<file path="src/rtl/fetch_redirect_unit.sv">
// fetch_redirect_unit
//   Fetch-PC sequencer. Issues one instruction-memory request at a time (req/ack),
//   buffers the returned word for decode (valid/ready), and on a branch-unit redirect
//   loads the new target, squashes in-flight/buffered work and pulses a flush.
//
// Ports
//   clk_in, rst_n_in         clock, synchronous active-low reset
//   pc_src_in                redirect request
//   branch_target_in         redirect target (low two bits ignored)
//   stall_in                 blocks launching a new fetch
//   imem_req_out/addr_out    fetch request and address
//   imem_ack_in/rdata_in     memory accept and returned instruction
//   instr_valid_out/out/pc_out, instr_ready_in   decode-side handshake
//   flush_out                one-cycle pulse after each redirect
//   misalign_out             only with FETCH_MISALIGN_TRAP_EN: redirect target was misaligned
//
// Build option: define FETCH_MISALIGN_TRAP_EN to add misalign_out.
module fetch_redirect_unit #(
    parameter int unsigned           ADDR_WIDTH  = 32,
    parameter int unsigned           INSTR_WIDTH = 32,
    parameter logic [ADDR_WIDTH-1:0] RESET_PC    = '0
) (
    input  logic                   clk_in,
    input  logic                   rst_n_in,
    input  logic                   pc_src_in,
    input  logic [ADDR_WIDTH-1:0]  branch_target_in,
    input  logic                   stall_in,
    output logic                   imem_req_out,
    output logic [ADDR_WIDTH-1:0]  imem_addr_out,
    input  logic                   imem_ack_in,
    input  logic [INSTR_WIDTH-1:0] imem_rdata_in,
    output logic                   instr_valid_out,
    output logic [INSTR_WIDTH-1:0] instr_out,
    output logic [ADDR_WIDTH-1:0]  instr_pc_out,
    input  logic                   instr_ready_in,
    output logic                   flush_out
`ifdef FETCH_MISALIGN_TRAP_EN
    ,
    output logic                   misalign_out
`endif
);

    localparam logic [1:0] ST_IDLE   = 2'd0;
    localparam logic [1:0] ST_REQ    = 2'd1;
    localparam logic [1:0] ST_HOLD   = 2'd2;
    localparam logic [1:0] ST_SQUASH = 2'd3;

    localparam logic [ADDR_WIDTH-1:0] PC_STEP = ADDR_WIDTH'(4);

    logic [1:0]             r_state;
    logic [ADDR_WIDTH-1:0]  r_pc;
    logic                   r_req;
    logic [ADDR_WIDTH-1:0]  r_addr;
    logic                   r_valid;
    logic [INSTR_WIDTH-1:0] r_instr;
    logic [ADDR_WIDTH-1:0]  r_instr_pc;
    logic                   r_flush;

    logic [1:0]             w_state_d;
    logic [ADDR_WIDTH-1:0]  w_pc_d;
    logic                   w_capture;
    logic [ADDR_WIDTH-1:0]  w_target;
    logic [1:0]             w_launch_state;

    assign w_target       = {branch_target_in[ADDR_WIDTH-1:2], 2'b00};
    // Where the block goes once it is free to start a fetch.
    assign w_launch_state = stall_in ? ST_IDLE : ST_REQ;

    always_comb begin
        w_state_d = r_state;
        w_pc_d    = r_pc;
        w_capture = 1'b0;
        case (r_state)
            ST_IDLE: begin
                if (pc_src_in) begin
                    w_pc_d    = w_target;
                    w_state_d = w_launch_state;
                end else if (!stall_in) begin
                    w_state_d = ST_REQ;
                end
            end
            ST_REQ: begin
                if (pc_src_in) begin
                    w_pc_d = w_target;
                    // An unacked request cannot be withdrawn; wait it out in SQUASH.
                    w_state_d = imem_ack_in ? w_launch_state : ST_SQUASH;
                end else if (imem_ack_in) begin
                    w_capture = 1'b1;
                    w_pc_d    = r_pc + PC_STEP;
                    w_state_d = ST_HOLD;
                end
            end
            ST_HOLD: begin
                if (pc_src_in) begin
                    w_pc_d    = w_target;
                    w_state_d = w_launch_state;
                end else if (instr_ready_in) begin
                    w_state_d = w_launch_state;
                end
            end
            default: begin // ST_SQUASH
                if (pc_src_in) begin
                    w_pc_d = w_target;
                end
                // The squashed request completing frees us to fetch the newest target.
                if (imem_ack_in) begin
                    w_state_d = w_launch_state;
                end
            end
        endcase
    end

    always_ff @(posedge clk_in) begin
        if (!rst_n_in) begin
            r_state    <= ST_IDLE;
            r_pc       <= RESET_PC;
            r_req      <= 1'b0;
            r_addr     <= RESET_PC;
            r_valid    <= 1'b0;
            r_instr    <= '0;
            r_instr_pc <= RESET_PC;
            r_flush    <= 1'b0;
        end else begin
            r_state <= w_state_d;
            r_pc    <= w_pc_d;
            r_req   <= (w_state_d == ST_REQ) || (w_state_d == ST_SQUASH);
            // SQUASH keeps presenting the old address, so only REQ loads a new one.
            if (w_state_d == ST_REQ) begin
                r_addr <= w_pc_d;
            end
            r_valid <= (w_state_d == ST_HOLD);
            if (w_capture) begin
                r_instr    <= imem_rdata_in;
                r_instr_pc <= r_pc;
            end
            r_flush <= pc_src_in;
        end
    end

    assign imem_req_out    = r_req;
    assign imem_addr_out   = r_addr;
    assign instr_valid_out = r_valid;
    assign instr_out       = r_instr;
    assign instr_pc_out    = r_instr_pc;
    assign flush_out       = r_flush;

`ifdef FETCH_MISALIGN_TRAP_EN
    logic r_misalign;

    always_ff @(posedge clk_in) begin
        if (!rst_n_in) begin
            r_misalign <= 1'b0;
        end else begin
            r_misalign <= pc_src_in && (branch_target_in[1:0] != 2'b00);
        end
    end

    assign misalign_out = r_misalign;
`else
    // Low target bits are dropped when the trap is not built in.
    logic w_unused_target_lsbs;
    assign w_unused_target_lsbs = ^branch_target_in[1:0];
`endif

endmodule

</file>
<file path="config.mk">
export PLATFORM = asap7
export DESIGN_NAME = fetch_redirect_unit
export DESIGN_NICKNAME = d
export VERILOG_FILES = /design/src/rtl/fetch_redirect_unit.sv
export SDC_FILE = /design/constraint.sdc
export NUM_CORES = 1
export LEC_CHECK = 0
export ABC_AREA = 1
export CAP_MARGIN = 10
export CORE_AREA = 3 3 17.7 17.9
export CORNER = BC
export DETAILED_ROUTE_END_ITERATION = 8
export DIE_AREA = 0 0 20.7 20.9
export DONT_BUFFER_PORTS = 1
export PLACE_DENSITY_LB_ADDON = 0.3
export SYNTH_ARGS = -nofsm -noshare
export SYNTH_HDL_FRONTEND = slang
export SYNTH_SLANG_ARGS = --single-unit
</file>
<file path="constraint.sdc">
# times in ps, capacitances in fF
create_clock -name clk_in -period 190 [get_ports clk_in]
set_input_delay 57 -clock clk_in [delete_from_list [all_inputs] [get_ports clk_in]]
set_output_delay 57 -clock clk_in [all_outputs]
set_load 5 [all_outputs]
</file>
==> summary.txt, run 1 <==
Power
  • Clock power share: 44.8%
  • Logic pwr share: 16.7%
  • Sw Ratio: 26.1%
  • Seq pwr share: 38.5%
  • Lkg Pwr: 74.2 nW
  • Total net switching power: 0.805 mW
  • P per Cell Area: 27000 mW/mm²
  • P_int: 2.27 mW
  • VDD IR max: 0.00784 V

Timing
  • Final min period: 193 ps
  • Post-route clock skew: 9.06 ps
  • Final Cycle Share: 102%
  • Fmax: 5.18 GHz
  • Worst Hold Slack: 3.85 ps
  • Hold Fails Final Rpt: 0
  • Worst Max-Slew Pin Slew: 57.6 ps
  • Relative slew slack: 82.0%
  • Unrepaired setup endpoints after global routing: yes
  • Worst setup margin: -2.88 ps
  • Final setup viols: 11
  • Max Slew Vio Count: 0

Outcome
  • Status: finished with violations
  • Failing checks: setup timing

Placement
  • I/O Buffers: 0
  • Area after DPL: 101 µm²
  • Placed cells: 897
  • Place WS: -23.4 ps
  • GPL Wtd Cong: 0.579
  • Dpl hpwl: 1950 µm

Clock tree
  • Clock H-tree levels: 4
  • Reg clk slew, reported paths: 13 ps
  • CTS Root Cell: BUFx4
  • Clock buffer depth: 2
  • CTS buffer count: 17
  • Clock sinks: 132
  • Worst skew pair latency: 67 ps
  • CTS tree: done

Global routing
  • Total Routing Usage GR: 6.96%
  • Vias in the first global route: 6211
  • Overflow left after global routing: 0
  • Largest net degree at the start of global routing: 70
  • First-pass GRT wire length: 3710 µm

Critical path
  • Instance count on the critical path: 10
  • Critical Path End Type: flip-flop
  • FF-to-FF path depth: 10
  • Crit-path max cell delay: 45 ps
  • Buf+Inv Stages, Crit Path: 4
  • R2R setup slack: -3 ps
  • Crit path cell chain: BUFx6f, NOR2x2, BUFx3, NOR2x1, AOI22x1, NOR2x2, BUFx6f, INVx6, AO21x1, AOI21x1
  • Startpoint type of the worst setup path: flip-flop
  • Reg2reg end: imem_addr_out[28]$_SDFFE_PN0P_
  • Slowest cell on the critical path: DFFHQNx2
  • Worst Setup SP: r_state[0]$_SDFF_PN0_
  • Worst R2R Start: r_state[0]$_SDFF_PN0_
  • Critical path's top delay family: buffers and inverters
  • Worst setup path end: imem_addr_out[28]$_SDFFE_PN0P_
  • Arr. time, crit path: 244 ps
  • Worst path required time: 241 ps
  • Critical path type: flip-flop to flip-flop
  • Crit-path max FO: 8

Floorplanning
  • Starting density of the core: 44.9%
  • Core Rows: 54
  • Die Wd: 20.7 µm
  • Die Span Y: 20.9 µm
  • Core area: 213 µm²
  • Io pins: 169
  • Die area: 433 µm²

Detailed routing
  • Wire per inst: 2.59 µm
  • Vias per Instance: 6.91
  • Routed WL: 2550 µm
  • DR iter-0 viols: 87
  • Drt pass-1 iters: 4
  • Via count: 6816
  • ANT nets after route: 0
  • DRC violations left: 0

Job
  • Maximum Capacitance Violations: 0

Yosys
  • Synthesis-stage register bit count: 132
  • Synth Net Count: 843
  • Sequential-to-total area share from yosys stat: 40.2%
  • Synth unique cells: 33
  • Synth Warn #: 1
  • Mapped cell area: 95.7 µm²
  • Syn Area/Cell: 0.124 µm²
  • Gate Count Post-Synth: 773

Cells and area
  • Share of layout cells above drive strength 1: 41.0%
  • Final Instance Area: 114 µm²
  • Area Overhead vs Synth: 19.1%
  • Non-filler cells, final: 986
  • Layout net count: 935
  • Final Core Density: 53.4%
  • ANT cells: 0

Worst hold path
  • Path category of the worst min-delay check: input port to flip-flop
state kept, by name (all words and copies together), names as in the netlist:
signal           cells
flush_out            1
imem_addr_out       32
r_state              2
r_pc                32
instr_out           32
instr_valid_out      1
instr_pc_out        32
metal layers:
| metal | GRT usage [%] | wire length, µm | vias up |
|---|---|---|---|
| M1 | - | - | 2651 |
| M2 | 14.6 | 941 | 3612 |
| M3 | 11.8 | 1030 | 438 |
| M4 | 4.84 | 395 | 113 |
| M5 | 3.22 | 178 | 2 |
| M6 | 0 | 0 | 0 |
| M7 | 0 | 0 | - |
synth_stat cells:
cell type / number / area share, %
INVx1: 137 / 6.3
DFFHQNx1: 132 / 40
OA21x2: 128 / 14
NOR2x1: 87 / 7.9
AOI21x1: 57 / 6.9
AO21x1: 48 / 4.4
BUFx2: 34 / 2.6
NAND2x1: 33 / 3.0
AND2x2: 19 / 1.7
AND3x1: 17 / 1.6
XOR2x2: 16 / 2.7
AO22x1: 11 / 1.5
OAI21x1: 8 / 0.97
NAND3x1: 7 / 1.2
OR4x1: 7 / 0.75
BUFx6f: 4 / 0.61
NOR3x1: 4 / 0.67
AOI22x1: 3 / 0.46
BUFx12f: 3 / 0.82
NOR2x2: 3 / 0.46
OR2x2: 2 / 0.18
OR3x1: 2 / 0.18
AND3x2: 1 / 0.11
AND4x1: 1 / 0.11
AO221x1: 1 / 0.15
BUFx3: 1 / 0.091
BUFx5: 1 / 0.12
INVx2: 1 / 0.061
INVx3: 1 / 0.076
INVx4: 1 / 0.091
NAND2x2: 1 / 0.15
OA211x2: 1 / 0.12
XOR2x1: 1 / 0.18
kinds of logic after synthesis:
| group | after synthesis | synth area share [%] |
|---|---|---|
| AOI/OAI and AO/OA | 257 | 28.2 |
| xor gates and xnor gates | 17 | 2.86 |
| buffers and inverters | 183 | 10.7 |
| DFF | 132 | 40.2 |
| and+or+nand+nor | 184 | 18.0 |
worst register-to-register path, stage delays in order (launching register included):
cell	delay, ps
DFFHQNx2	45
BUFx6f	17
NOR2x2	10
BUFx3	16
NOR2x1	8
AOI22x1	14
NOR2x2	20
BUFx6f	18
INVx6	8
AO21x1	19
AOI21x1	10
area by class of cell:
class	instances	area, µm²
clock inverter	6	0.496
timing repair inverter	3	0.262
timing repair buffer	113	11.0
multi-input combinational	458	47.8
fill	1074	99.3
clock buffer	26	6.01
tap	108	3.15
inverter	140	6.68
sequential	132	38.5
how the worst min path moves through the flow:
stage / start / end / cells past startpoint
after floorplan: instr_pc_out[13]$_SDFFE_PN0P_ / instr_pc_out[13]$_SDFFE_PN0P_ / 1
after global placement: instr_pc_out[0]$_SDFFE_PN0P_ / instr_pc_out[0]$_SDFFE_PN0P_ / 1
after detailed placement: instr_pc_out[0]$_SDFFE_PN0P_ / instr_pc_out[0]$_SDFFE_PN0P_ / 1
after CTS: rst_n_in / instr_valid_out$_SDFF_PN0_ / 1
after global routing: branch_target_in[19] / imem_addr_out[19]$_SDFFE_PN0P_ / 3
final: branch_target_in[19] / imem_addr_out[19]$_SDFFE_PN0P_ / 3
layout by cell type, fill, tap and decap left out, types with 25 or more instances in the layout:
cell type,count
INVx2,25
AO21x1,48
BUFx2,36
NAND2x1,31
INVx1,113
DFFHQNx1,128
OA21x2,128
NOR2x1,85
BUFx3,56
AOI21x1,57
power groups by stage:
stage                     clock network, mW  registers, mW  logic, mW
after floorplan                           0           1.22      0.421
after global placement                    0           1.21      0.454
after detailed placement                  0           1.22      0.458
after CTS                              1.39           1.18      0.500
after global routing                   1.43           1.19      0.536
final                                  1.38           1.19      0.513
stage by stage:
| step | setup TNS, ps | total power [mW] |
|---|---|---|
| floorplan | -467 | 1.64 |
| global placement | -860 | 1.67 |
| detailed placement | -944 | 1.67 |
| CTS | -72.8 | 3.08 |
| global route | -253 | 3.16 |
| finish | -10.7 | 3.08 |
repair_timing:
item | 4_1_cts | 5_1_grt
endpoints found under the hold margin | 38 | 0
gates resized for setup | 14 | 37
gates cloned | 3 | 1
hold buffers | 35 | 0
setup endpoints to repair | 33 | 69
pin swaps | 3 | 9
setup buffers | 4 | 14
Power figures use the tool's default switching activity.
==> inputs of run 2 (changes only) <==
--- a/config.mk
+++ b/config.mk
@@ -7,10 +7,12 @@
 export LEC_CHECK = 0
 export ABC_AREA = 1
 export CAP_MARGIN = 10
-export CORE_AREA = 3 3 17.7 17.9
+export CELL_PAD_IN_SITES_DETAIL_PLACEMENT = 0
+export CELL_PAD_IN_SITES_GLOBAL_PLACEMENT = 1
+export CORE_AREA = 3 3 17.9 18.1
 export CORNER = BC
 export DETAILED_ROUTE_END_ITERATION = 8
-export DIE_AREA = 0 0 20.7 20.9
+export DIE_AREA = 0 0 20.9 21.1
 export DONT_BUFFER_PORTS = 1
 export PLACE_DENSITY_LB_ADDON = 0.3
 export SYNTH_ARGS = -nofsm -noshare
==> run 2 against run 1 <==
  * The flow still finishes with violations (setup timing)
  * Register-to-register slack got worse by 9 ps
  * Fmax fell by 4.5%
  * Worst setup slack worse by 9.1 ps
  * Cell count is 0.41% lower
  * Wire length is 0.67% lower
  * Non-clock buffer count shrank 4
  * Sequential power is essentially flat
  * Clock power is 4% higher
  * Via count down 0.69%
  * Critical endpoint is now imem_addr_out[1]$_SDFFE_PN0P_
  * Hold slack improved by 3.2 ps
  * Die area is 1.9% higher
==> summary.txt, run 2 (same netlist as run 1, synthesis figures left out) <==
Outcome
  • Status: finished with violations
  • Failing checks: setup timing

Critical path
  • Arr. time, crit path: 256 ps (+12 ps)
  • Instance count on the critical path: 10 (unchanged)
  • FF-to-FF path depth: 10 (unchanged)
  • Buf+Inv Stages, Crit Path: 3 (-1)
  • Startpoint type of the worst setup path: flip-flop
  • Crit path cell chain: BUFx6f, BUFx6f, NOR2x2, AND3x4, NOR2x2, NAND2x2, NOR2x2, BUFx6f, OA21x2, OA21x2
  • Slowest cell on the critical path: DFFHQNx1
  • Critical path's top delay family: simple AND/OR/NAND/NOR gates
  • Worst path required time: 244 ps (+3 ps)
  • Crit-path max cell delay: 39 ps (-6 ps)
  • Critical Path End Type: flip-flop
  • R2R setup slack: -12 ps (-9 ps)
  • Crit-path max FO: 7 (-1)
  • Critical path type: flip-flop to flip-flop

Detailed routing
  • Via count: 6769 (-0.69%)
  • ANT nets after route: 0 (unchanged)
  • Wire length on M3: 1020 µm (-1.4%)
  • Vias per Instance: 6.89 (-0.29%)
  • M4 Wirelength: 407 µm (+3.0%)
  • Wire per inst: 2.58 µm (-0.26%)
  • M2 wire length: 958 µm (+1.8%)
  • Drt pass-1 iters: 4 (unchanged)
  • Routed WL: 2530 µm (-0.67%)
  • DR iter-0 viols: 115 (+32%)
  • DRC violations left: 0 (unchanged)

Power
  • P per Cell Area: 27400 mW/mm² (+1.3%)
  • Lkg Pwr: 74.0 nW (-0.25%)
  • VDD IR max: 0.00792 V (+0.95%)

Cells and area
  • Seq. cell area: 38.5 µm² (-0.11%)
  • Area Overhead vs Synth: 18.6%
  • Final Core Density: 51.5% (-1.9 points)
  • Share of layout cells above drive strength 1: 39.3% (-1.7 points)
  • # fillers: 1093 (+1.8%)
  • ANT cells: 0 (unchanged)
  • Commonest non-fill, non-tap cell in the layout: DFFHQNx1
  • Most frequent cells in the layout: 131 x DFFHQNx1, 128 x OA21x2, 122 x INVx1
  • Area of the multi-input gates: 47.8 µm² (about the same)
  • Layout net count: 929 (-0.64%)

Floorplanning
  • Die Span Y: 21.1 µm (+0.96%)
  • Die area: 441 µm² (+1.9%)
  • Core Rows: 55 (+1.9%)
  • Core area: 221 µm² (+3.4%)
  • Starting density of the core: 43.4% (-1.5 points)
  • Io pins: 169 (unchanged)
  • Die Wd: 20.9 µm (+0.97%)

Placement
  • Dpl hpwl: 1980 µm (+1.6%)
  • GPL Wtd Cong: 0.590 (+1.9%)
  • I/O Buffers: 0 (unchanged)

Timing
  • Worst Max-Slew Pin Slew: 49.8 ps (-7.85 ps)
  • Worst Hold Slack: 7.09 ps (+3.23 ps)
  • Hold Fails Final Rpt: 0 (unchanged)
  • Final min period: 202 ps (+9.08 ps)
  • Post-route clock skew: 5.52 ps (-3.53 ps)
  • Fmax: 4.95 GHz (-4.5%)
  • Unrepaired setup endpoints after global routing: yes
  • Relative slew slack: 84.5% (+2.5 points)
  • Worst setup margin: -12.0 ps (-9.08 ps)
  • Max Slew Vio Count: 0 (unchanged)
  • Final Cycle Share: 106% (+4.8 points)
  • Final setup viols: 34 (+23)

Job
  • Maximum Capacitance Violations: 0 (unchanged)

Global routing
  • Total Routing Usage GR: 6.68% (-0.28 points)
  • First-pass GRT wire length: 3660 µm (-1.5%)
  • Overflow left after global routing: 0 (unchanged)
  • Largest net degree at the start of global routing: 70 (unchanged)
  • Vias in the first global route: 6159 (-0.84%)

Clock tree
  • Worst skew pair latency: 64 ps (-3 ps)
  • Clock buffer depth: 2 (unchanged)
  • Reg clk slew, reported paths: 13 ps (about the same)
  • Clock H-tree levels: 4 (unchanged)
  • CTS Root Cell: BUFx4
  • Clock sinks: 132 (unchanged)
  • CTS tree: done
  • CTS buffer count: 17 (unchanged)

Worst hold path
  • Worst hold stages: 3 (unchanged)
  • Path category of the worst min-delay check: input port to flip-flop
-- run 2: cell types whose count changed in the layout (fill, tap and decap cells not counted), sizes merged --
| cell | delta |
|---|---|
| BUF | -3 |
| INV | -3 |
-- run 2: cell type report --
type	instances	area share [%]
repair buffers	109	9.31
clock inverters	5	0.372
clock buffers	27	5.60
inverters	140	5.80
repair inverters	1	0.0899
multi-input cells	458	42.1
well taps	110	2.82
flip-flops and latches	132	33.9
-- run 2: worst paths after layout --
| path | start | endpoint |
|---|---|---|
| worst max-delay path | r_state[0]$_SDFF_PN0_ | imem_addr_out[1]$_SDFFE_PN0P_ |
| worst max register to register | r_state[0]$_SDFF_PN0_ | imem_addr_out[1]$_SDFFE_PN0P_ |
| worst min register to register | instr_pc_out[0]$_SDFFE_PN0P_ | instr_pc_out[0]$_SDFFE_PN0P_ |
| worst min-delay path | branch_target_in[9] | imem_addr_out[9]$_SDFFE_PN0P_ |
-- run 2: what timing repair did --
action / in CTS / in global routing
pin swaps: 0 / 16
cloned: 0 / 1
setup endpoints to repair: 11 / 87
hold endpoints to repair: 38 / 0
gates resized for setup: 7 / 28
hold buffers: 35 / 0
setup buffers: 2 / 9
-- run 2: where the power goes --
group,internal (mW),leakage [nW],switching (mW)
sequential,1.14,21.5,0.0403
combinational,0.197,46.0,0.299
clock,0.976,6.53,0.454
-- run 2: layer usage --
| layer | global-route usage (%) | vias up | part of all wire, % |
|---|---|---|---|
| M1 | - | 2638 | - |
| M2 | 14.3 | 3622 | 38 |
| M3 | 11.0 | 412 | 40 |
| M4 | 5.07 | 95 | 16 |
| M5 | 2.84 | 2 | 5.8 |
| M6 | 0 | 0 | 0 |
| M7 | 0 | - | 0 |
-- run 2: metrics by stage --
| step | cell area, µm² | total power [mW] | setup slack, ps | TNS [ps] | cells |
|---|---|---|---|---|---|
| floorplan | 96.6 | 1.64 | -13.3 | -467 | 773 |
| global placement | 102 | 1.68 | -18.5 | -505 | 903 |
| detailed placement | 102 | 1.68 | -20.2 | -590 | 903 |
| CTS | 112 | 3.12 | -8.76 | -179 | 972 |
| global route | 114 | 3.19 | -17.8 | -532 | 982 |
| finish | 114 | 3.11 | -12.0 | -299 | 982 |
-- run 2: tightest hold or removal path: cells and delay by family --
kind            cells  cell delay [ps]
compound gates      2               15
simple gates        1               11
==> inputs of run 3 (changes only) <==
--- a/config.mk
+++ b/config.mk
@@ -5,14 +5,13 @@
 export SDC_FILE = /design/constraint.sdc
 export NUM_CORES = 1
 export LEC_CHECK = 0
-export ABC_AREA = 1
-export CAP_MARGIN = 10
+export CAP_MARGIN = 20
 export CELL_PAD_IN_SITES_DETAIL_PLACEMENT = 0
 export CELL_PAD_IN_SITES_GLOBAL_PLACEMENT = 1
-export CORE_AREA = 3 3 17.9 18.1
+export CORE_AREA = 3 3 17.4 17.6
 export CORNER = BC
 export DETAILED_ROUTE_END_ITERATION = 8
-export DIE_AREA = 0 0 20.9 21.1
+export DIE_AREA = 0 0 20.4 20.6
 export DONT_BUFFER_PORTS = 1
 export PLACE_DENSITY_LB_ADDON = 0.3
 export SYNTH_ARGS = -nofsm -noshare
==> run 3 against run 2 <==
  * The flow still finishes with violations (setup timing)
  * Die area shrank 4.7%
  * Sequential power hardly changed
  * Critical path depth is 4 lower
  * Critical endpoint is now imem_addr_out[26]$_SDFFE_PN0P_
==> summary.txt, run 3 <==
Outcome
  • Status: finished with violations
  • Failing checks: setup timing

Critical path
  • Crit-path max cell delay: 49 ps (+10 ps)
  • Critical Path End Type: flip-flop
  • Critical path type: flip-flop to flip-flop
  • Startpoint type of the worst setup path: flip-flop
  • Crit-path max FO: 8 (+1)
  • R2R setup slack: -34 ps (-22 ps)
  • Crit path cell chain: OR4x1, OR5x2, OR5x1, XNOR2x1, NAND2x1, AO32x2
  • Slowest cell on the critical path: OR5x2
  • Arr. time, crit path: 275 ps (+18 ps)
  • Worst path required time: 241 ps (-3 ps)

Floorplanning
  • Die Span Y: 20.6 µm (-2.4%)
  • Starting density of the core: 43.4% (-0.064 points)
  • Core Rows: 53 (-3.6%)
  • Core area: 206 µm² (-6.8%)
  • Io pins: 169 (unchanged)
  • Die Wd: 20.4 µm (-2.4%)
  • Die area: 420 µm² (-4.7%)

Yosys
  • Post-synth top area share: 43.2% (+3.0 points)
  • Ys async rst share: 0% (unchanged)
  • Synth cell count leaders: 134 x INVx1, 132 x DFFHQNx1, 89 x AO21x1
  • Synth Net Count: 790 (-6.3%)
  • Syn Area/Cell: 0.124 µm² (about the same)
  • Cell taking the most area after synthesis: DFFHQNx1
  • Complex-gate fraction of the synthesized area: 26.4% (-1.8 points)
  • Sequential-to-total area share from yosys stat: 43.2% (+3.0 points)
  • Largest family of logic cells by synthesized area: compound AO/OA/AOI/OAI gates
  • Gate Count Post-Synth: 720 (-6.9%)
  • Count leader, synth: INVx1
  • Simple logic cell fraction of the synthesized area: 14.7% (-3.4 points)
  • Synth Warn #: 1 (unchanged)
  • Adder-cell share of the synthesized area: 0% (unchanged)
  • Synth area leaders: DFFHQNx1 43%, OA211x2 9.0%, AO21x1 8.7%
  • Synth unique cells: 27 (-18%)
  • XOR/XNOR Fraction of Synth Area: 4.40% (+1.5 points)
  • Synthesis-stage register bit count: 132 (unchanged)
  • Top FF cell, synth: DFFHQNx1
  • Mapped cell area: 89.1 µm² (-6.9%)

Detailed routing
  • DRC violations left: 0 (unchanged)
  • Vias per Instance: 7.23 (+4.8%)
  • Wire per inst: 2.73 µm (+5.9%)
  • Via count: 6403 (-5.4%)
  • DR iter-0 viols: 170 (+48%)
  • ANT nets after route: 0 (unchanged)
  • Drt pass-1 iters: 4 (unchanged)
  • Wire length on M3: 993 µm (-2.6%)
  • M2 wire length: 890 µm (-7.1%)
  • Routed WL: 2420 µm (-4.5%)
  • M4 Wirelength: 393 µm (-3.4%)

Timing
  • Worst setup margin: -33.6 ps (-21.6 ps)
  • Post-route clock skew: 5.80 ps (+0.281 ps)
  • Relative slew slack: 26.2% (-58 points)
  • Hold Fails Final Rpt: 0 (unchanged)
  • Fmax: 4.47 GHz (-9.7%)
  • Unrepaired setup endpoints after global routing: yes
  • Final min period: 224 ps (+21.6 ps)
  • Worst Hold Slack: 4.35 ps (-2.74 ps)
  • Worst Max-Slew Pin Slew: 236 ps (+186 ps)
  • Final setup viols: 59 (+74%)
  • Final Cycle Share: 118% (+11 points)
  • Setup_tns: -1157 ps (-858 ps)
  • Max Slew Vio Count: 0 (unchanged)

Clock tree
  • Clock H-tree levels: 4 (unchanged)
  • Worst skew pair latency: 63 ps (about the same)
  • CTS tree: done
  • CTS Root Cell: BUFx4
  • Clock buffer depth: 2 (unchanged)
  • CTS buffer count: 17 (unchanged)
  • Reg clk slew, reported paths: 12 ps (about the same)
  • Clock sinks: 132 (unchanged)

Cells and area
  • Commonest non-fill, non-tap cell in the layout: INVx1
  • Layout net count: 837 (-9.9%)
  • Most frequent cells in the layout: 134 x INVx1, 130 x DFFHQNx1, 89 x AO21x1
  • Final Instance Area: 103 µm² (-9.4%)
  • Share of layout cells above drive strength 1: 43.6% (+4.3 points)
  • ANT cells: 0 (unchanged)
  • Area Overhead vs Synth: 15.5%
  • Final Core Density: 50.1% (-1.4 points)

Power
  • P per Cell Area: 28400 mW/mm² (+3.9%)
  • Lkg Pwr: 72.8 nW (-1.7%)
  • VDD IR max: 0.00958 V (+21%)

Global routing
  • Overflow left after global routing: 0 (unchanged)
  • Total Routing Usage GR: 6.66% (-0.014 points)
  • Largest net degree at the start of global routing: 127 (+81%)
  • Vias in the first global route: 5744 (-6.7%)
  • First-pass GRT wire length: 3470 µm (-5.3%)

Placement
  • Dpl hpwl: 1800 µm (-9.1%)
  • Place WS: -40.8 ps (-20.6 ps)
  • I/O Buffers: 0 (unchanged)
  • GPL Wtd Cong: 0.544 (-7.7%)
  • Area after DPL: 93.7 µm² (-7.9%)

Job
  • Maximum Capacitance Violations: 0 (unchanged)

Worst hold path
  • Path category of the worst min-delay check: input port to flip-flop
run 3: path summary, 6_finish.rpt:
path	end	start	depth (start not counted)
worst max-delay path	imem_addr_out[26]$_SDFFE_PN0P_	r_pc[7]$_SDFF_PN0_	6
worst min-delay path	instr_out[31]$_SDFFE_PN0P_	imem_rdata_in[31]	1
worst min register to register	imem_addr_out[9]$_SDFFE_PN0P_	imem_addr_out[9]$_SDFFE_PN0P_	2
worst max register to register	imem_addr_out[26]$_SDFFE_PN0P_	r_pc[7]$_SDFF_PN0_	6
run 3: worst max-delay path, delay by kind of cell (launching register included):
kind | cells | cell delay (ps)
xor+xnor | 1 | 18
compound gates | 1 | 22
flops | 1 | 38
simple gates | 4 | 131
run 3: final cells by class:
cell class                 count  area [µm²]
sequential                   132        38.5
fill                        1026         103
timing repair buffer          83        7.87
clock inverter                 5       0.481
tap                          106        3.09
clock buffer                  27        5.89
inverter                     136        6.05
multi-input combinational    397        41.0
run 3: cells by family after synthesis:
group | count (synthesis)
DFF | 132
and+or+nand+nor | 142
xor gates and xnor gates | 24
buffers and inverters | 191
AOI/OAI and AO/OA | 231
run 3: routing by layer:
layer	up-vias	part of all wire [%]	global-route usage (%)
M1	2472	-	-
M3	416	41	11.4
M4	104	16	5.08
M5	0	5.9	2.77
M2	3411	37	13.8
M7	-	0	0
M6	0	0	0
run 3: what timing repair did:
action | 4_1_cts | 5_1_grt
gates resized for setup | 8 | 5
cloned | 0 | 1
hold buffers | 0 | 10
hold endpoints to repair | 0 | 10
pin swaps | 23 | 21
setup buffers | 10 | 9
setup endpoints to repair | 55 | 59
run 3: power breakdown:
| group | total (mW) | switching, mW | leakage, nW | internal (mW) |
|---|---|---|---|---|
| Combinational | 0.423 | 0.224 | 45.2 | 0.200 |
| Sequential | 1.15 | 0.0240 | 21.6 | 1.13 |
| Clock | 1.35 | 0.465 | 6.03 | 0.887 |
run 3: per-stage QoR:
step	total power, mW	cells
after detailed placement	1.59	826
after floorplan	1.56	720
after global placement	1.58	826
final	2.93	886
after global routing	2.99	886
after CTS	2.93	868
